### src/rtl/fwd_hazard_unit.sv
// fwd_hazard_unit
//
// Operand-forwarding and load-use hazard unit for the DLX five-stage pipeline.
// The unit keeps its own copy of the destination metadata held by the ID/EX, EX/MEM and
// MEM/WB pipeline registers. It computes the EX-stage operand selects while the consumer is
// still in ID and registers them, so the selects reach EX in the same cycle as the
// instruction.
//
// Ports
//   clk          pipeline clock
//   reset_n      asynchronous active-low reset
//   freeze       global pipeline freeze; every register holds, including the selects
//   flush        squash; the instruction leaving ID becomes a bubble
//   id_valid     ID holds a real instruction
//   id_rs/id_rt  ID source registers, qualified by id_uses_rs/id_uses_rt
//   id_rd        ID destination register, qualified by id_regwrite
//   id_memread   ID instruction is a load
//   stall        combinational load-use hazard; upstream holds PC and IF/ID
//   fwd_a_sel    EX operand A mux select: 00 regfile, 10 EX/MEM result, 01 MEM/WB result
//   fwd_b_sel    EX operand B mux select, same encoding
//   ex_valid     EX holds a real instruction
//   stall_count  saturating count of load-use stall cycles
//
// Configuration
//   FWD_STALL_CNT_EN  when defined, stall_count counts the stall cycles that are not frozen
//                     and saturates at 16'hFFFF. When undefined, stall_count is tied to zero
//                     and the design contains no counter.

module fwd_hazard_unit #(
  parameter int unsigned REG_ADDR_W = 5
) (
  input  logic                  clk,
  input  logic                  reset_n,
  input  logic                  freeze,
  input  logic                  flush,
  input  logic                  id_valid,
  input  logic [REG_ADDR_W-1:0] id_rs,
  input  logic [REG_ADDR_W-1:0] id_rt,
  input  logic                  id_uses_rs,
  input  logic                  id_uses_rt,
  input  logic [REG_ADDR_W-1:0] id_rd,
  input  logic                  id_regwrite,
  input  logic                  id_memread,
  output logic                  stall,
  output logic [1:0]            fwd_a_sel,
  output logic [1:0]            fwd_b_sel,
  output logic                  ex_valid,
  output logic [15:0]           stall_count
);

  // Select encodings for the EX operand muxes.
  localparam logic [1:0] SelRegfile = 2'b00;
  localparam logic [1:0] SelExMem   = 2'b10;
  localparam logic [1:0] SelMemWb   = 2'b01;

  // ---------------------------------------------------------------------------------------
  // Pipeline metadata
  // ---------------------------------------------------------------------------------------
  typedef struct packed {
    logic                  valid;
    logic [REG_ADDR_W-1:0] rd;
    logic                  regwrite;
    logic                  memread;
  } idex_t;

  typedef struct packed {
    logic                  valid;
    logic [REG_ADDR_W-1:0] rd;
    logic                  regwrite;
  } stage_t;

  idex_t      idex_q,  idex_d;
  stage_t     exmem_q, exmem_d;
  stage_t     memwb_q, memwb_d;
  logic [1:0] fwd_a_q, fwd_a_d;
  logic [1:0] fwd_b_q, fwd_b_d;

  // ---------------------------------------------------------------------------------------
  // Forwarding select for one source operand
  // ---------------------------------------------------------------------------------------
  // The producer currently in ID/EX will sit in EX/MEM once the consumer reaches EX, so it
  // maps to the EX/MEM select. The producer in EX/MEM maps to MEM/WB in the same way. The
  // ID/EX producer is newer and takes priority. Anything older has already been written back
  // by the time the consumer reads the register file.
  function automatic logic [1:0] calc_sel(
    input logic                  uses,
    input logic [REG_ADDR_W-1:0] src,
    input idex_t                 idex,
    input stage_t                exmem
  );
    logic src_live;
    src_live = uses && (src != '0);
    if (src_live && idex.valid && idex.regwrite && (idex.rd == src)) begin
      return SelExMem;
    end else if (src_live && exmem.valid && exmem.regwrite && (exmem.rd == src)) begin
      return SelMemWb;
    end else begin
      return SelRegfile;
    end
  endfunction

  logic [1:0] sel_a_new;
  logic [1:0] sel_b_new;

  always_comb begin
    sel_a_new = SelRegfile;
    sel_b_new = SelRegfile;
    if (id_valid) begin
      sel_a_new = calc_sel(id_uses_rs, id_rs, idex_q, exmem_q);
      sel_b_new = calc_sel(id_uses_rt, id_rt, idex_q, exmem_q);
    end
  end

  // ---------------------------------------------------------------------------------------
  // Load-use hazard detection
  // ---------------------------------------------------------------------------------------
  // A load result is only available from MEM/WB. A consumer directly behind the load must
  // wait one cycle. A squashed consumer never stalls.
  logic load_rs_hit;
  logic load_rt_hit;
  logic load_in_ex;

  assign load_in_ex  = idex_q.valid && idex_q.memread && (idex_q.rd != '0);
  assign load_rs_hit = id_uses_rs && (id_rs == idex_q.rd);
  assign load_rt_hit = id_uses_rt && (id_rt == idex_q.rd);

  assign stall = id_valid && load_in_ex && (load_rs_hit || load_rt_hit) && !flush;

  // ---------------------------------------------------------------------------------------
  // Next-state logic
  // ---------------------------------------------------------------------------------------
  always_comb begin
    idex_d  = idex_q;
    exmem_d = exmem_q;
    memwb_d = memwb_q;
    fwd_a_d = fwd_a_q;
    fwd_b_d = fwd_b_q;

    if (!freeze) begin
      memwb_d.valid    = exmem_q.valid;
      memwb_d.rd       = exmem_q.rd;
      memwb_d.regwrite = exmem_q.regwrite;

      exmem_d.valid    = idex_q.valid;
      exmem_d.rd       = idex_q.rd;
      exmem_d.regwrite = idex_q.regwrite;

      if (flush || stall) begin
        // Bubble into EX: nothing to forward to it and nothing it produces.
        idex_d.valid    = 1'b0;
        idex_d.rd       = '0;
        idex_d.regwrite = 1'b0;
        idex_d.memread  = 1'b0;
        fwd_a_d         = SelRegfile;
        fwd_b_d         = SelRegfile;
      end else begin
        idex_d.valid    = id_valid;
        idex_d.rd       = id_rd;
        idex_d.regwrite = id_regwrite;
        idex_d.memread  = id_memread;
        fwd_a_d         = sel_a_new;
        fwd_b_d         = sel_b_new;
      end
    end
  end

  // ---------------------------------------------------------------------------------------
  // State registers
  // ---------------------------------------------------------------------------------------
  always_ff @(posedge clk or negedge reset_n) begin
    if (!reset_n) begin
      idex_q  <= '0;
      exmem_q <= '0;
      memwb_q <= '0;
      fwd_a_q <= SelRegfile;
      fwd_b_q <= SelRegfile;
    end else begin
      idex_q  <= idex_d;
      exmem_q <= exmem_d;
      memwb_q <= memwb_d;
      fwd_a_q <= fwd_a_d;
      fwd_b_q <= fwd_b_d;
    end
  end

  assign fwd_a_sel = fwd_a_q;
  assign fwd_b_sel = fwd_b_q;
  assign ex_valid  = idex_q.valid;

  // MEM/WB is tracked so the unit mirrors the datapath. Its result reaches consumers through
  // the register file's write-before-read, so it never drives a select.
  logic unused_memwb;
  assign unused_memwb = ^memwb_q;

  // ---------------------------------------------------------------------------------------
  // Optional load-use stall counter
  // ---------------------------------------------------------------------------------------
`ifdef FWD_STALL_CNT_EN
  logic [15:0] stall_cnt_q, stall_cnt_d;

  always_comb begin
    stall_cnt_d = stall_cnt_q;
    if (stall && !freeze && (stall_cnt_q != 16'hFFFF)) begin
      stall_cnt_d = stall_cnt_q + 16'd1;
    end
  end

  always_ff @(posedge clk or negedge reset_n) begin
    if (!reset_n) begin
      stall_cnt_q <= '0;
    end else begin
      stall_cnt_q <= stall_cnt_d;
    end
  end

  assign stall_count = stall_cnt_q;
`else
  assign stall_count = 16'h0000;
`endif

  // ---------------------------------------------------------------------------------------
  // Invariants
  // ---------------------------------------------------------------------------------------
  sel_a_legal: assert property (@(posedge clk) disable iff (!reset_n) fwd_a_sel != 2'b11);
  sel_b_legal: assert property (@(posedge clk) disable iff (!reset_n) fwd_b_sel != 2'b11);
  stall_needs_load: assert property (@(posedge clk) disable iff (!reset_n)
                                     stall |-> (idex_q.valid && idex_q.memread));

endmodule

### config.mk
export PLATFORM = ihp-sg13g2
export DESIGN_NAME = fwd_hazard_unit
export DESIGN_NICKNAME = d
export VERILOG_FILES = /design/src/rtl/fwd_hazard_unit.sv
export SDC_FILE = /design/constraint.sdc
export NUM_CORES = 1
export LEC_CHECK = 0
export ABC_AREA = 1
export ABC_CLOCK_PERIOD_IN_PS = 1300
export BUFFER_PORTS_ARGS = -buffer_cell sg13g2_buf_2
export CORE_ASPECT_RATIO = 1.25
export CORE_MARGIN = 20
export CORE_UTILIZATION = 45
export CTS_CLUSTER_DIAMETER = 30
export DETAILED_ROUTE_END_ITERATION = 12
export GPL_ROUTABILITY_DRIVEN = 0
export PLACE_DENSITY = 0.82
export SLEW_MARGIN = 20
export SYNTH_ARGS = -nofsm -noshare
export SYNTH_HDL_FRONTEND = slang
export SYNTH_SLANG_ARGS = --single-unit
### constraint.sdc
create_clock -name clk -period 1.3 [get_ports clk]
set_clock_uncertainty 0.05 [all_clocks]
set_input_delay 0.26 -clock clk [delete_from_list [all_inputs] [get_ports clk]]
set_output_delay 0.26 -clock clk [all_outputs]
set_load 0.05 [all_outputs]
### ihp-sg13g2_excerpts/config.mk
# Excerpt of ihp-sg13g2/config.mk
# A value set with ?= is a default, which the design's own settings replace.
export DONT_USE_CELLS += \
sg13g2_lgcp_1 \
sg13g2_sighold \
sg13g2_slgcp_1 \
sg13g2_dfrbp_2
export IO_PLACER_V ?= Metal2
export IO_PLACER_H ?= Metal3
export CORE_MARGIN ?= 17.5
export PLACE_DENSITY ?= 0.65
export MIN_ROUTING_LAYER    ?= Metal2
export MAX_ROUTING_LAYER    ?= Metal5
### ihp-sg13g2_excerpts/tech.lef
# Excerpt of ihp-sg13g2/lef/sg13g2_tech.lef
LAYER Metal1
  TYPE ROUTING ;
  DIRECTION HORIZONTAL ;
  PITCH 0.42 ;
  WIDTH 0.16 ;
END Metal1
LAYER Metal2
  TYPE ROUTING ;
  DIRECTION VERTICAL ;
  PITCH 0.48 ;
  WIDTH 0.20 ;
END Metal2
LAYER Metal3
  TYPE ROUTING ;
  DIRECTION HORIZONTAL ;
  PITCH 0.42 ;
  WIDTH 0.20 ;
END Metal3
LAYER Metal4
  TYPE ROUTING ;
  DIRECTION VERTICAL ;
  PITCH 0.48 ;
  WIDTH 0.20 ;
END Metal4
LAYER Metal5
  TYPE ROUTING ;
  DIRECTION HORIZONTAL ;
  PITCH 0.42 ;
  WIDTH 0.20 ;
END Metal5
# Excerpt of ihp-sg13g2/lef/sg13g2_stdcell.lef
SITE CoreSite
  CLASS CORE ;
  SIZE 0.48 BY 3.78 ;
END CoreSite
### ihp-sg13g2_excerpts/setRC.tcl
# Excerpt of ihp-sg13g2/setRC.tcl
# Resistance in kohm and capacitance in pF, per um of wire. Final timing uses extracted values instead.
set_layer_rc -layer Metal2 -resistance 2.53519E-03 -capacitance 1.69121E-04
set_layer_rc -layer Metal3 -resistance 1.54329E-03 -capacitance 1.82832E-04
set_layer_rc -layer Metal4 -resistance 6.31424E-04 -capacitance 1.66454E-04
set_layer_rc -layer Metal5 -resistance 6.84051E-04 -capacitance 8.57431E-05
set_wire_rc -signal -resistance 2.07259E-03 -capacitance 1.73072E-04
set_wire_rc -clock -resistance 2.48603E-03 -capacitance 1.44812E-04
### ihp-sg13g2_excerpts/cells.lib
/* Parts of the Liberty data used for synthesis and timing (excerpt, values as in the source). It
   holds, for a selection of cell families, the type with the most total area after synthesis of run
   1. Some cells of the worst setup path after layout of run 1 are included. Delay tables are given
   for some arcs of that path, cut to the rows and columns near its slews and loads. Where several
   tables fit an arc's edges, the slowest sets its delay; tables that set no delay on this path are
   left out. Everything else is left out. */
/* ihp-sg13g2/lib/sg13g2_stdcell_typ_1p20V_25C.lib */
library (sg13g2_stdcell_typ_1p20V_25C) {
  delay_model : table_lookup;
  capacitive_load_unit (1,pf);
  leakage_power_unit : "1pW";
  time_unit : "1ns";
  voltage_unit : "1V";
  nom_temperature : 25;
  nom_voltage : 1.2;
  operating_conditions (sg13g2_stdcell_typ_1p20V_25C) {
    process : 1;
    temperature : 25;
    voltage : 1.2;
  }
  lu_table_template (TIMING_DELAY_7x7ds1) {
    variable_1 : input_net_transition;
    variable_2 : total_output_net_capacitance;
  }
  cell (sg13g2_buf_8) {
    area : 23.5872;
    pin (X) {
      direction : "output";
      function : "A";
      timing () {
        related_pin : "A";
        timing_sense : positive_unate;
        timing_type : combinational;
        cell_rise (TIMING_DELAY_7x7ds1) {
          index_1 ("0.0186, 0.0966, 0.174");
          index_2 ("0.001, 0.1872");
          values ( \
            "0.0558704, 0.128711", \
            "0.0936785, 0.167695", \
            "0.118276, 0.194256" \
          );
        }
      }
    }
    pin (A) {
      direction : "input";
      capacitance : 0.00856578;
      rise_capacitance : 0.00870885;
      fall_capacitance : 0.00842272;
    }
  }
  cell (sg13g2_dfrbpq_1) {
    area : 48.9888;
    cell_leakage_power : 510.516;
    pin (Q) {
      direction : "output";
      function : "IQ";
    }
    pin (CLK) {
      direction : "input";
      capacitance : 0.00276968;
      rise_capacitance : 0.00296935;
      fall_capacitance : 0.00253673;
    }
    pin (D) {
      direction : "input";
      capacitance : 0.00141962;
      rise_capacitance : 0.00140953;
      fall_capacitance : 0.00142972;
    }
    pin (RESET_B) {
      direction : "input";
      capacitance : 0.00508666;
      rise_capacitance : 0.00509659;
      fall_capacitance : 0.00507838;
    }
    ff (IQ,IQN) {
      clear : "RESET_B'";
      clocked_on : "CLK";
      next_state : "D";
    }
  }
  cell (sg13g2_inv_2) {
    area : 7.2576;
    pin (Y) {
      direction : "output";
      function : "!(A)";
      timing () {
        related_pin : "A";
        timing_sense : negative_unate;
        timing_type : combinational;
        cell_rise (TIMING_DELAY_7x7ds1) {
          index_1 ("0.0186, 0.0966");
          index_2 ("0.001, 0.0468");
          values ( \
            "0.0178818, 0.0843021", \
            "0.0336635, 0.126716" \
          );
        }
      }
    }
    pin (A) {
      direction : "input";
      capacitance : 0.00567488;
      rise_capacitance : 0.0057764;
      fall_capacitance : 0.00557335;
    }
  }
  cell (sg13g2_nand2_1) {
    area : 7.2576;
    cell_leakage_power : 81.2456;
    pin (Y) {
      direction : "output";
      function : "!(A*B)";
    }
    pin (A) {
      direction : "input";
      capacitance : 0.00288593;
      rise_capacitance : 0.00292764;
      fall_capacitance : 0.00284422;
    }
    pin (B) {
      direction : "input";
      capacitance : 0.00297812;
      rise_capacitance : 0.00309603;
      fall_capacitance : 0.0028602;
    }
  }
  cell (sg13g2_nand2_2) {
    area : 10.8864;
    pin (Y) {
      direction : "output";
      function : "!(A*B)";
      timing () {
        related_pin : "A";
        timing_sense : negative_unate;
        timing_type : combinational;
        cell_fall (TIMING_DELAY_7x7ds1) {
          index_1 ("0.0186, 0.0966, 0.174");
          index_2 ("0.001, 0.0468");
          values ( \
            "0.027759, 0.128487", \
            "0.0486642, 0.169885", \
            "0.0604594, 0.205843" \
          );
        }
      }
    }
    pin (A) {
      direction : "input";
      capacitance : 0.00559162;
      rise_capacitance : 0.00568422;
      fall_capacitance : 0.00549903;
    }
    pin (B) {
      direction : "input";
      capacitance : 0.00571313;
      rise_capacitance : 0.00595231;
      fall_capacitance : 0.00547395;
    }
  }
  cell (sg13g2_nor2_2) {
    area : 10.8864;
    pin (Y) {
      direction : "output";
      function : "!(A+B)";
      timing () {
        related_pin : "A";
        timing_sense : negative_unate;
        timing_type : combinational;
        cell_rise (TIMING_DELAY_7x7ds1) {
          index_1 ("0.0186, 0.0966");
          index_2 ("0.001, 0.0234, 0.039");
          values ( \
            "0.0393946, 0.106203, 0.15156", \
            "0.0627281, 0.136898, 0.183051" \
          );
        }
      }
    }
    pin (A) {
      direction : "input";
      capacitance : 0.00580332;
      rise_capacitance : 0.0057576;
      fall_capacitance : 0.00584904;
    }
    pin (B) {
      direction : "input";
      capacitance : 0.00560432;
      rise_capacitance : 0.00575112;
      fall_capacitance : 0.00545751;
    }
  }
  cell (sg13g2_xnor2_1) {
    area : 14.5152;
    cell_leakage_power : 194.767;
    pin (Y) {
      direction : "output";
      function : "!(A^B)";
      timing () {
        related_pin : "B";
        timing_sense : positive_unate;
        timing_type : combinational;
        when : "A";
        cell_rise (TIMING_DELAY_7x7ds1) {
          index_1 ("0.0186, 0.0966");
          index_2 ("0.001, 0.0234");
          values ( \
            "0.0680719, 0.134896", \
            "0.100331, 0.168662" \
          );
        }
      }
    }
    pin (A) {
      direction : "input";
      capacitance : 0.00562179;
      rise_capacitance : 0.00565498;
      fall_capacitance : 0.0055886;
    }
    pin (B) {
      direction : "input";
      capacitance : 0.00508831;
      rise_capacitance : 0.00510961;
      fall_capacitance : 0.00506701;
    }
  }
}
Word level (Yosys, flattened, before mapping)
Index checks and enable logic that the tools add are counted.
W data, S select, Z words.
{"block": "totals", "reg_bits": 19, "inputBits": 24, "out_inout_bits": 22}
{"block": "classes", "eq_ne": 6, "mux": 9, "n_reduce_logical": 27}
{"cell": "$eq A5 B5 Y1", "n": 6}
{"cell": "$logic_and A1 B1 Y1", "n": 21}
{"cell": "$reduce_bool A5 Y1", "n": 3}
{"cell": "$mux W2", "n": 6}
{"cell": "$mux W8", "n": 1}
{"cell": "$logic_or A1 B1 Y1", "n": 2}
{"cell": "$mux W1", "n": 2}
{"cell": "$logic_not A1 Y1", "n": 1}

Logic depth before layout (Yosys ltp)
Gate-level depths: netlist of run 1.
{"block": "logic_depth", "word_depth": 9, "ltp_mapped": 8, "mapped_depth_nobuf": 8}

Worst setup path before layout of run 1
OpenSTA, ideal clock, no wires.
{"block": "synth_path", "kind": "reg2out", "start": "register idex_q (netlist bit ex_valid)", "end": "output stall", "arrival_time_ns": 0.875, "required_time_ns": 0.990, "slack_ns": 0.115, "stages_incl_launch_ff": 6, "path_cell_list": "dfrbpq_1 -> nand4_1 -> nand2b_1 -> inv_1 -> nand2_2 -> inv_1"}
{"block": "synth_between", "elab_chain_len": 5}
{"item": "start: declaration", "line_no": "72", "source": "idex_t idex_q, idex_d;"}
{"item": "start signal: assignment", "line_no": "178", "source": "idex_q <= idex_d;"}
{"item": "$logic_and A1 B1 Y1 (2 in series)", "line_no": "123", "source": "assign load_in_ex = idex_q.valid && idex_q.memread && (idex_q.rd != '0);"}
{"item": "$logic_and A1 B1 Y1 (3 in series)", "line_no": "127", "source": "assign stall = id_valid && load_in_ex && (load_rs_hit || load_rt_hit) && !flush;"}
{"item": "end: declaration", "line_no": "44", "source": "output logic stall,"}
No other way between the ends.

Worst setup path after layout of run 1
{"block": "layout_path", "start": "register idex_q[5] (netlist name)", "end": "output stall"}
{"block": "layout_between", "elab_chain_len": 5, "word_cells_on_any_way": 10, "cone_classes": "eq/ne (2); reduce/logical (8)"}
{"item": "$eq A5 B5 Y1 (tied with other cells)", "line_no": "124", "source": "assign load_rs_hit = id_uses_rs && (id_rs == idex_q.rd);"}
{"item": "$logic_and A1 B1 Y1, on equally long branches", "line_no": "124, 123, 125"}
{"item": "$logic_or A1 B1 Y1 or $logic_and A1 B1 Y1 (tied branches)", "line_no": "127"}
{"item": "$logic_and A1 B1 Y1 (*) (2 in series)", "line_no": "127"}
Every way passes the cells marked *; elsewhere a longest branch is shown, timed or not.

Use of the excerpt's cells after synthesis of run 1
{"lib_cell": "dfrbpq_1", "n": 19, "area_um2": 930.8}
{"lib_cell": "nand2_1", "n": 34, "area_um2": 246.8}
{"lib_cell": "xnor2_1", "n": 10, "area_um2": 145.2}
{"lib_cell": "nand2_2", "n": 2, "area_um2": 21.8}
{"lib_cell": "nor2_2", "n": 1, "area_um2": 10.9}
{"lib_cell": "inv_2", "n": 1, "area_um2": 7.3}
{"lib_cell": "types not in the excerpt (16)", "n": 90, "area_um2": 845.5}
{"lib_cell": "total", "n": 157, "area_um2": 2208.1}

Worst setup path after layout of run 1, arc by arc
With extracted wires. A load is pins plus wire; the timer also models wire resistance, so a delay can differ from the table's value at that load.
{"block": "layout_path_start", "kind": "reg2out", "launch_clk_at_ns": 0.1852}
{"lib_cell": "dfrbpq_2", "pins": "CLK->Q", "edge_in_out": "rise->rise", "input_wire_delay_ns": 0.0000, "input_transition_ns": 0.0372, "load_cap_pF": 0.0288, "arc_delay_ns": 0.2196}
{"lib_cell": "xnor2_1", "pins": "B->Y", "edge_in_out": "rise->rise", "input_wire_delay_ns": 0.0003, "input_transition_ns": 0.0695, "load_cap_pF": 0.0063, "arc_delay_ns": 0.1051}
{"lib_cell": "nand2_2", "pins": "B->Y", "edge_in_out": "rise->fall", "input_wire_delay_ns": 0.0000, "input_transition_ns": 0.0859, "load_cap_pF": 0.0074, "arc_delay_ns": 0.0696}
{"lib_cell": "nor2_2", "pins": "A->Y", "edge_in_out": "fall->rise", "input_wire_delay_ns": 0.0001, "input_transition_ns": 0.0465, "load_cap_pF": 0.0121, "arc_delay_ns": 0.0821}
{"lib_cell": "nand3_1", "pins": "A->Y", "edge_in_out": "rise->fall", "input_wire_delay_ns": 0.0001, "input_transition_ns": 0.0712, "load_cap_pF": 0.0037, "arc_delay_ns": 0.0784}
{"lib_cell": "nand2_1", "pins": "B->Y", "edge_in_out": "fall->rise", "input_wire_delay_ns": 0.0000, "input_transition_ns": 0.0625, "load_cap_pF": 0.0062, "arc_delay_ns": 0.0582}
{"lib_cell": "nand2_2", "pins": "A->Y", "edge_in_out": "rise->fall", "input_wire_delay_ns": 0.0000, "input_transition_ns": 0.0459, "load_cap_pF": 0.0089, "arc_delay_ns": 0.0537}
{"lib_cell": "inv_2", "pins": "A->Y", "edge_in_out": "fall->rise", "input_wire_delay_ns": 0.0000, "input_transition_ns": 0.0419, "load_cap_pF": 0.0093, "arc_delay_ns": 0.0361}
{"lib_cell": "buf_8", "pins": "A->X", "edge_in_out": "rise->rise", "input_wire_delay_ns": 0.0000, "input_transition_ns": 0.0295, "load_cap_pF": 0.0569, "arc_delay_ns": 0.0824}
{"block": "layout_capture", "arrival_time_ns": 0.9722, "required_time_ns": 0.9900, "slack_ns": 0.0178}

==> results of run 1 <==
[worst max path at each step]
stage	start	to	cells past startpoint
6_report	idex_q[5]$_DFFE_PN0N_	stall	8
2_1_floorplan	ex_valid$_DFFE_PN0N_	stall	5
4_1_cts	idex_q[4]$_DFFE_PN0N_	stall	8
5_1_grt	idex_q[2]$_DFFE_PN0N_	stall	8
3_3_place_gp	id_rt[2]	stall	9
3_5_place_dp	id_rt[2]	stall	9
[metal layers]
metal   vias up  routed length [um]  global-route usage [%]
Metal5        -                   0                       0
Metal4        0                  38                       0
Metal1      566                   -                       -
Metal3       14                1840                    7.90
Metal2      407                2390                    14.6
[kinds of logic (layout without fill, tap and decap cells)]
logic type	count (synthesis)	count (layout)	synth area share [%]
xor+xnor	20	20	13.1
simple gates	71	71	26.2
other cells	1	16	0.329
buf+inv	29	55	9.45
compound gates	13	13	5.34
mux	4	4	3.37
flops	19	19	42.2
[power by group through the flow]
stage	sequential, mW	clock [mW]	combinational (mW)
2_1_floorplan	0.871	0	0.154
3_3_place_gp	0.873	0	0.199
3_5_place_dp	0.874	0	0.203
4_1_cts	0.868	0.273	0.206
5_1_grt	0.872	0.295	0.235
6_report	0.868	0.269	0.213
[per-stage QoR]
stage	power (mW)	setup TNS [ps]
finish	1.35	0
global route	1.40	-96.9
CTS	1.35	0
detailed placement	1.08	0
global placement	1.07	0
floorplan	1.03	0
[layout make-up]
type                    count  area (um2)  share of cell area, %
repair buffers             39         350                   13.4
multi-input cells         108        1070                   40.8
clock buffers               5        72.6                   2.78
inverters                  10        58.1                   2.23
flip-flops and latches     19         940                   36.0
tie cells                  16         116                   4.45
clock inverters             1        5.44                  0.209
[layout by cell type (no fill, tap or decap)]
cell | synthesis | final
xnor2_1 | 10 | 10
nand2_2 | 2 | 3
nor3_1 | 5 | 5
nand4_1 | 5 | 5
buf_8 | 0 | 1
nand2_1 | 34 | 33
nor2b_2 | 1 | 1
tielo | 1 | 16
xor2_1 | 10 | 10
buf_2 | 0 | 28
nand2b_1 | 3 | 3
inv_1 | 9 | 9
mux2_1 | 3 | 3
o21ai_1 | 11 | 11
inv_2 | 1 | 2
dfrbpq_1 | 19 | 14
dfrbpq_2 | 0 | 5
buf_4 | 2 | 5
nor2b_1 | 1 | 1
a21oi_1 | 2 | 2
nor2_2 | 1 | 1
buf_1 | 17 | 10
nand3_1 | 7 | 7
nor2_1 | 12 | 12
mux2_2 | 1 | 1
[critical path, stage by stage, from the launching register on]
cell and delay [ps]:
dfrbpq_2 220, xnor2_1 110, nand2_2 70, nor2_2 80, nand3_1 80, nand2_1 60
nand2_2 50, inv_2 40, buf_8 80
[registers in the layout, indices dropped and copies added (netlist names)]
| register | flops |
|---|---|
| exmem_q | 7 |
| idex_q | 7 |
| fwd_a_sel | 2 |
| fwd_b_sel | 2 |
| ex_valid | 1 |
[repair_timing]
action / CTS / global route
hold buffers: 0 / 0
endpoints found under the setup margin: 1 / 1
gates resized for setup: 7 / 2
pin swaps: 0 / 7
setup buffers: 2 / 2
==> impl_metrics.toml, run 1 <==
[grt]
grtUsageTotal_pct = 5.38
first_global_vias = 1038
grt_pass1_wl_mm = 6.75
grt_max_degree = 9
antenna_found_initial = 0
overflow = 0

[cts]
tritoncts = "done"
worstSkewPairLatency_ps = 190
cts.sinks = 19
cts_buffer_depth = 2
h-tree-depth = 2
clkTransAtPathRegs_ps = 40
root_buffer = "buf_4"
numCtsBuffers = 5

[routing]
num_vias = 987
routed_via_density = 4.98
route.detailed.drc = 0
routed_wl_mm = 4.27
first_pass_iters = 4
post_drt_wl_per_cell_um = 21.6
drt_iter0_drc = 92
ant_nets = 0

[sta]
slew_headroom_pct = 91.4
fmax_ghz = 0.780
hold_viol = 0
whs_ps = 199
drv_fanout = 0
setup_viol = 0
fin_crit_sh_pct = 98.6
rsz0062_at_grt = "yes"
min_period_ps = 1280
tightest_slew_ps = 215
maxSlewViolCount = 0
layout_setup_ws_ps = 17.8

[synth]
synth_top_area_share_pct = 42.2
ys_seq_elements = 19
synth_ff_type = "dfrbpq_1"
syn_area_um2 = 2210
yosysUniqueCellTypes = 22
avgSynthCellArea_um2 = 14.1
synth.yosys.warnings = 1
synth_largest_area_cell = "dfrbpq_1"
synth-seq-area-share_pct = 42.2
ys_top_cells_by_count = "nand2_1 (34), dfrbpq_1 (19), buf_1 (17)"
yosysMostFrequentCell = "nand2_1"
syn_inst = 157
synth_area_leaders = "dfrbpq_1 (42%), nand2_1 (11%), xnor2_1 (6.6%)"

[cells_and_area]
drive_gt1_share_pct = 23.7
num-fill-cells = 288
utilization_pct = 55.3
nets = 223
syn2layout_area_growth_pct = 18.1
fin_area_um2 = 2610
n_antenna_cell = 0
stdcell_count = 198

[floorplanning]
taps = 0
die_area_um2 = 12100
die_h_um = 118
start_util_pct = 46.8
fp-row-count = 20
core_um2 = 4720
chipWidth_um = 103
io_pins = 46

[power]
p_per_area_nw_per_um2 = 518
switching_share_pct = 20.8
comb_power_share_pct = 15.8
p_int_mw = 1.07
p_clk_share_pct = 19.9
switching_power_uw = 282
p_leak_nw = 140
seqPwrFrac_pct = 64.3
max-vdd-ir-drop_v = 0.00379

[placed_design]
pre_cts_slack_ps = 36.4
hpwl_mm = 3.52
io_buffers = 29
dpl_cell_area_um2 = 2470
place_inst = 188

[setup_path]
crit_fanout = 5
r2r_setup_slack_ps = 100
required_ps = 990
rr_worst_depth = 9
rr_endpoint = "idex_q[5]$_DFFE_PN0N_"
end_kind = "output pin"
crit_arrival_ps = 970
rr_startpoint = "idex_q[4]$_DFFE_PN0N_"
crit_path_start_kind = "register"
critPathKind = "register to output pin"

[hold_path]
hold_path_depth = 3
min_from = "id_regwrite"
hp-class = "input pin to register"
holdPathEnd = "idex_q[1]$_DFFE_PN0N_"

[flow_run]
drv_cap = 0

[run_status]
status = "completed"
Note: power is estimated with default switching activity, not from simulation.
==> run 2: changes to the inputs <==
--- a/config.mk
+++ b/config.mk
@@ -8,13 +8,12 @@
 export ABC_AREA = 1
 export ABC_CLOCK_PERIOD_IN_PS = 1300
 export BUFFER_PORTS_ARGS = -buffer_cell sg13g2_buf_2
-export CORE_ASPECT_RATIO = 1.25
 export CORE_MARGIN = 20
-export CORE_UTILIZATION = 45
+export CORE_UTILIZATION = 50
 export CTS_CLUSTER_DIAMETER = 30
 export DETAILED_ROUTE_END_ITERATION = 12
 export GPL_ROUTABILITY_DRIVEN = 0
-export PLACE_DENSITY = 0.82
+export PLACE_DENSITY = 0.89
 export SLEW_MARGIN = 20
 export SYNTH_ARGS = -nofsm -noshare
 export SYNTH_HDL_FRONTEND = slang
==> run 2 against run 1 <==
Compared with the run above:
- the flow now finishes with violations (setup timing)
- sequential power about the same
- core utilization up 10 points
- maximum frequency down 3.3%
- first-iteration DRC count up 4.3%
- die area down 6.7%
- critical endpoint unchanged
- largest cell class unchanged
- highest routed layer unchanged
==> impl_metrics.toml, run 2 (synthesized netlist as in run 1, its figures left out) <==
[run_status]
status = "finished, violations left"
violations = "setup timing"

[floorplanning]
fp-row-count = 16
die_area_um2 = 11300
io_pins = 46
taps = 0
start_util_pct = 55.1
chipWidth_um = 106
core_um2 = 4010
die_h_um = 106

[routing]
first_pass_iters = 4
ant_nets = 0
drt_iter0_drc = 96
post_drt_wl_per_cell_um = 23.3
routed_via_density = 5.48
routed_wl_mm = 4.71
num_vias = 1107
route.detailed.drc = 0

[setup_path]
critPathKind = "register to output pin"
r2r_setup_slack_ps = 50
crit_fanout = 3
crit_arrival_ps = 1020
crit_path_start_kind = "register"
required_ps = 990
end_kind = "output pin"

[placed_design]
hpwl_mm = 3.75
dpl_cell_area_um2 = 2480
io_buffers = 29

[grt]
grt_max_degree = 9
antenna_found_initial = 0
grtUsageTotal_pct = 6.11
grt_pass1_wl_mm = 7.28
first_global_vias = 1130
overflow = 0

[power]
max-vdd-ir-drop_v = 0.00385
switching_share_pct = 22.4
comb_power_share_pct = 17.5
p_int_mw = 1.00
p_per_area_nw_per_um2 = 493
p_leak_nw = 101
seqPwrFrac_pct = 66.9
switching_power_uw = 290
p_clk_share_pct = 15.6

[sta]
setup_tns_ps = -26.0
setup_viol = 1
maxSlewViolCount = 0
hold_viol = 0
fin_crit_sh_pct = 102
slew_headroom_pct = 91.3
min_period_ps = 1330
drv_fanout = 0
rsz0062_at_grt = "yes"
fmax_ghz = 0.754
layout_setup_ws_ps = -26.0
tightest_slew_ps = 218

[hold_path]
hp-class = "input pin to register"

[cells_and_area]
layout_common_cells = "nand2_1 (33), buf_2 (33), tielo (16), dfrbpq_1 (14), buf_1 (14)"
reg.largest.list = "exmem_q: 7 flops, idex_q: 7 flops"
drive_gt1_share_pct = 24.3
fin_area_um2 = 2620
n_antenna_cell = 0
nets = 227
syn2layout_area_growth_pct = 18.7

[cts]
cts.sinks = 19
numCtsBuffers = 5
worstSkewPairLatency_ps = 180
root_buffer = "buf_2"
clkTransAtPathRegs_ps = 60
tritoncts = "done"
cts_buffer_depth = 2
h-tree-depth = 2

[flow_run]
drv_cap = 0
==> run 2: changes by cell type in the layout (fill, tap and decap cells not counted), sizes merged <==
cell	before	now
buf	44	48
==> run 2: what timing repair did <==
item | 4_1_cts | 5_1_grt
resized for setup | 8 | 3
setup endpoints to repair | 1 | 6
setup buffers | 7 | 0
hold buffers | 0 | 0
pin swaps | 2 | 4
==> run 2: path summary, 6_finish.rpt <==
check,startpoint,end,cells past startpoint
max,idex_q[4]$_DFFE_PN0N_,stall,8
min,id_rd[0],idex_q[2]$_DFFE_PN0N_,3
max reg2reg,idex_q[4]$_DFFE_PN0N_,fwd_b_sel[1]$_DFFE_PN0N_,11
min reg2reg,idex_q[0]$_DFFE_PN0N_,idex_q[0]$_DFFE_PN0N_,2
max in group asynchronous,reset_n,fwd_a_sel[1]$_DFFE_PN0N_,2
min in group asynchronous,reset_n,idex_q[2]$_DFFE_PN0N_,1
==> run 2: layer usage <==
layer	wire length [um]	track usage, %
Metal4	185	0.131
Metal5	0	0
Metal2	2530	16.3
Metal3	2000	8.98
==> run 2: worst max-delay path, cell delays in order, from the launching register on <==
cell	delay, ps
dfrbpq_2	220
xnor2_1	100
nand2_1	90
nor2b_2	70
nand3_1	90
nand2_1	70
nand2_2	60
inv_2	50
buf_8	90
==> run 2: layout make-up <==
cell class                      count  area, um2
Inverter                           10       58.1
Clock inverter                      1       5.44
Fill cell                         205       1390
Tie cell                           16        116
Multi-Input combinational cell    108       1080
Sequential cell                    19        940
Clock buffer                        5       45.4
Timing Repair Buffer               43        379
==> run 2: through the flow <==
| stage | util, % | instances | setup slack [ps] | hold slack (ps) | total power [mW] |
|---|---|---|---|---|---|
| floorplan | - | 172 | 115 | 213 | 1.03 |
| global placement | 61.9 | 189 | 59.3 | 223 | 1.07 |
| detailed placement | 61.9 | 189 | 27.2 | 230 | 1.08 |
| CTS | 65.1 | 202 | 9.09 | 198 | 1.28 |
| global route | 65.4 | 202 | -108 | 182 | 1.34 |
| finish | 65.4 | 202 | -26.0 | 201 | 1.29 |
==> run 2: power groups by stage <==
| stage | logic (mW) | clock network (mW) | registers [mW] |
|---|---|---|---|
| 3_3_place_gp | 0.197 | 0 | 0.874 |
| 4_1_cts | 0.218 | 0.201 | 0.864 |
| 3_5_place_dp | 0.205 | 0 | 0.876 |
| 6_report | 0.226 | 0.202 | 0.865 |
| 5_1_grt | 0.245 | 0.225 | 0.867 |
| 2_1_floorplan | 0.154 | 0 | 0.871 |
==> run 3: changes to the inputs <==
--- a/config.mk
+++ b/config.mk
@@ -8,12 +8,13 @@
 export ABC_AREA = 1
 export ABC_CLOCK_PERIOD_IN_PS = 1300
 export BUFFER_PORTS_ARGS = -buffer_cell sg13g2_buf_2
+export CORE_ASPECT_RATIO = 1.25
 export CORE_MARGIN = 20
-export CORE_UTILIZATION = 50
+export CORE_UTILIZATION = 25
 export CTS_CLUSTER_DIAMETER = 30
 export DETAILED_ROUTE_END_ITERATION = 12
 export GPL_ROUTABILITY_DRIVEN = 0
-export PLACE_DENSITY = 0.89
+export PLACE_DENSITY = 0.55
 export SLEW_MARGIN = 20
 export SYNTH_ARGS = -nofsm -noshare
 export SYNTH_HDL_FRONTEND = slang
==> run 3 against run 2 <==
Compared with the run above:
- the run now ends clean
- sequential power is essentially flat
- final area grew 0.69%
- worst setup slack gained 48 ps
- global-route usage shrank 2.5 points
- count of clock-buffer cells in the layout is the same
- largest cell class unchanged
- power grew 4.8%
- maximum frequency grew 3.8%
- highest routed layer unchanged
- cell count shrank 0.50%
- via count shrank 12%
==> impl_metrics.toml, run 3 (synthesized netlist as in run 1, its figures left out) <==
[sta]
setup_viol = 0
hold_viol = 0
fmax_ghz = 0.783
fin_crit_sh_pct = 98.3
min_period_ps = 1280
slew_headroom_pct = 91.3
setup_tns_ps = 0
tightest_slew_ps = 217
maxSlewViolCount = 0
drv_fanout = 0
rsz0062_at_grt = "yes"

[hold_path]
holdPathEnd = "idex_q[2]$_DFFE_PN0N_"
hp-class = "input pin to register"
min_from = "id_rd[0]"
hold_path_depth = 3

[power]
p_per_area_nw_per_um2 = 514
power.total_mw = 1.35
max-vdd-ir-drop_v = 0.00336
p_leak_nw = 369

[grt]
overflow = 0
grt_max_degree = 9
grt_pass1_wl_mm = 7.01
antenna_found_initial = 0
first_global_vias = 1084
grtUsageTotal_pct = 3.60

[floorplanning]
fp-row-count = 27
taps = 0
core_um2 = 8520
start_util_pct = 25.9
chipWidth_um = 124
die_h_um = 145
io_pins = 46
die_area_um2 = 18000

[routing]
route.detailed.drc = 0
num_vias = 970
routed_via_density = 4.83
drt_iter0_drc = 31
first_pass_iters = 4
post_drt_wl_per_cell_um = 22.1
ant_nets = 0
routed_wl_mm = 4.44

[cells_and_area]
layout_common_cells = "nand2_1 (33), buf_2 (30), tielo (16), dfrbpq_1 (15), nor2_1 (12)"
reg.largest.list = "exmem_q: 7 flops, idex_q: 7 flops"
drive_gt1_share_pct = 24.4
final_common_cell = "nand2_1"
n_antenna_cell = 0
syn2layout_area_growth_pct = 19.5
nets = 226

[setup_path]
crit_fanout = 5
end_kind = "output pin"
cp.buffers_inverters = 2
crit_chain = "xnor2_1 -> nand2_1 -> nor2_2 -> nand3_1 -> nand2_2 -> nand2_2 -> inv_2 -> buf_8"
crit_arrival_ps = 970
required_ps = 990
crit_path_max_incr_delay_ps = 210
critPathKind = "register to output pin"
slowest_stage = "dfrbpq_2"
rr_endpoint = "idex_q[4]$_DFFE_PN0N_"
crit_path_start_kind = "register"
r2r_setup_slack_ps = 90
rr_startpoint = "idex_q[2]$_DFFE_PN0N_"
rr_worst_depth = 9
cpMostUsedCell = "nand2_2"
crit_family = "simple AND/OR/NAND/NOR gates"

[placed_design]
io_buffers = 29
hpwl_mm = 3.86

[cts]
cts_buffer_depth = 2
root_buffer = "buf_4"
clkTransAtPathRegs_ps = 40
cts.sinks = 19
worstSkewPairLatency_ps = 190
tritoncts = "done"
h-tree-depth = 2
numCtsBuffers = 5

[flow_run]
drv_cap = 0

[run_status]
status = "completed"
-- run 3: cell types whose count changed in the layout (fill, tap and decap cells not counted) --
cell	delta
buf_4	+5
buf_1	-3
buf_2	-3
dfrbpq_1	+1
dfrbpq_2	-1
nor2_1	+1
nor2_2	-1
-- run 3: timing repair --
item | 4_1_cts | 5_1_grt
pin swaps | 4 | 1
setup buffers | 3 | 1
gates resized for setup | 8 | 1
endpoints found under the setup margin | 1 | 8
hold endpoints to repair | 0 | 0
hold buffers | 0 | 0
-- run 3: power by group --
part           internal [mW]  switching [mW]
Sequential             0.842          0.0239
Clock                  0.143           0.128
Combinational         0.0857           0.132
-- run 3: cell type report --
class	count	area, um2
fill	613	5890
timing repair buffer	42	376
clock inverter	1	5.44
sequential	19	938
multi-input combinational	108	1070
tie	16	116
clock buffer	5	72.6
inverter	10	58.1
-- run 3: how the worst max path moves through the flow --
stage,from,cells past startpoint,end,slack [ps]
final,idex_q[2]$_DFFE_PN0N_,8,stall,20
after global placement,id_rt[2],10,idex_q[4]$_DFFE_PN0N_,40
after CTS,idex_q[2]$_DFFE_PN0N_,8,stall,-2
after detailed placement,id_rt[2],10,idex_q[4]$_DFFE_PN0N_,10
after global routing,idex_q[2]$_DFFE_PN0N_,8,stall,-60
after floorplan,ex_valid$_DFFE_PN0N_,5,stall,120
-- run 3: metrics by stage --
step           worst slack (ps)  area, um2  cells  util [%]  hold slack (ps)
4_1_cts                   -1.92       2630    200      30.8              195
5_1_grt                   -59.5       2640    201      30.9              197
3_3_place_gp               37.1       2490    191      29.2              228
2_1_floorplan               115       2320    172         -              213
3_5_place_dp               12.5       2490    191      29.2              232
6_report                   22.1       2640    201      30.9              202
-- run 3: tightest hold or removal path, stage by stage --
cell     delay [ps]
buf_2            60
nand2_1          30
o21ai_1          50
-- run 3: per-layer routing --
metal	GRT usage [%]	wire length [um]
Metal2	8.74	2340
Metal4	0	52
Metal5	0	0
Metal3	5.98	2050
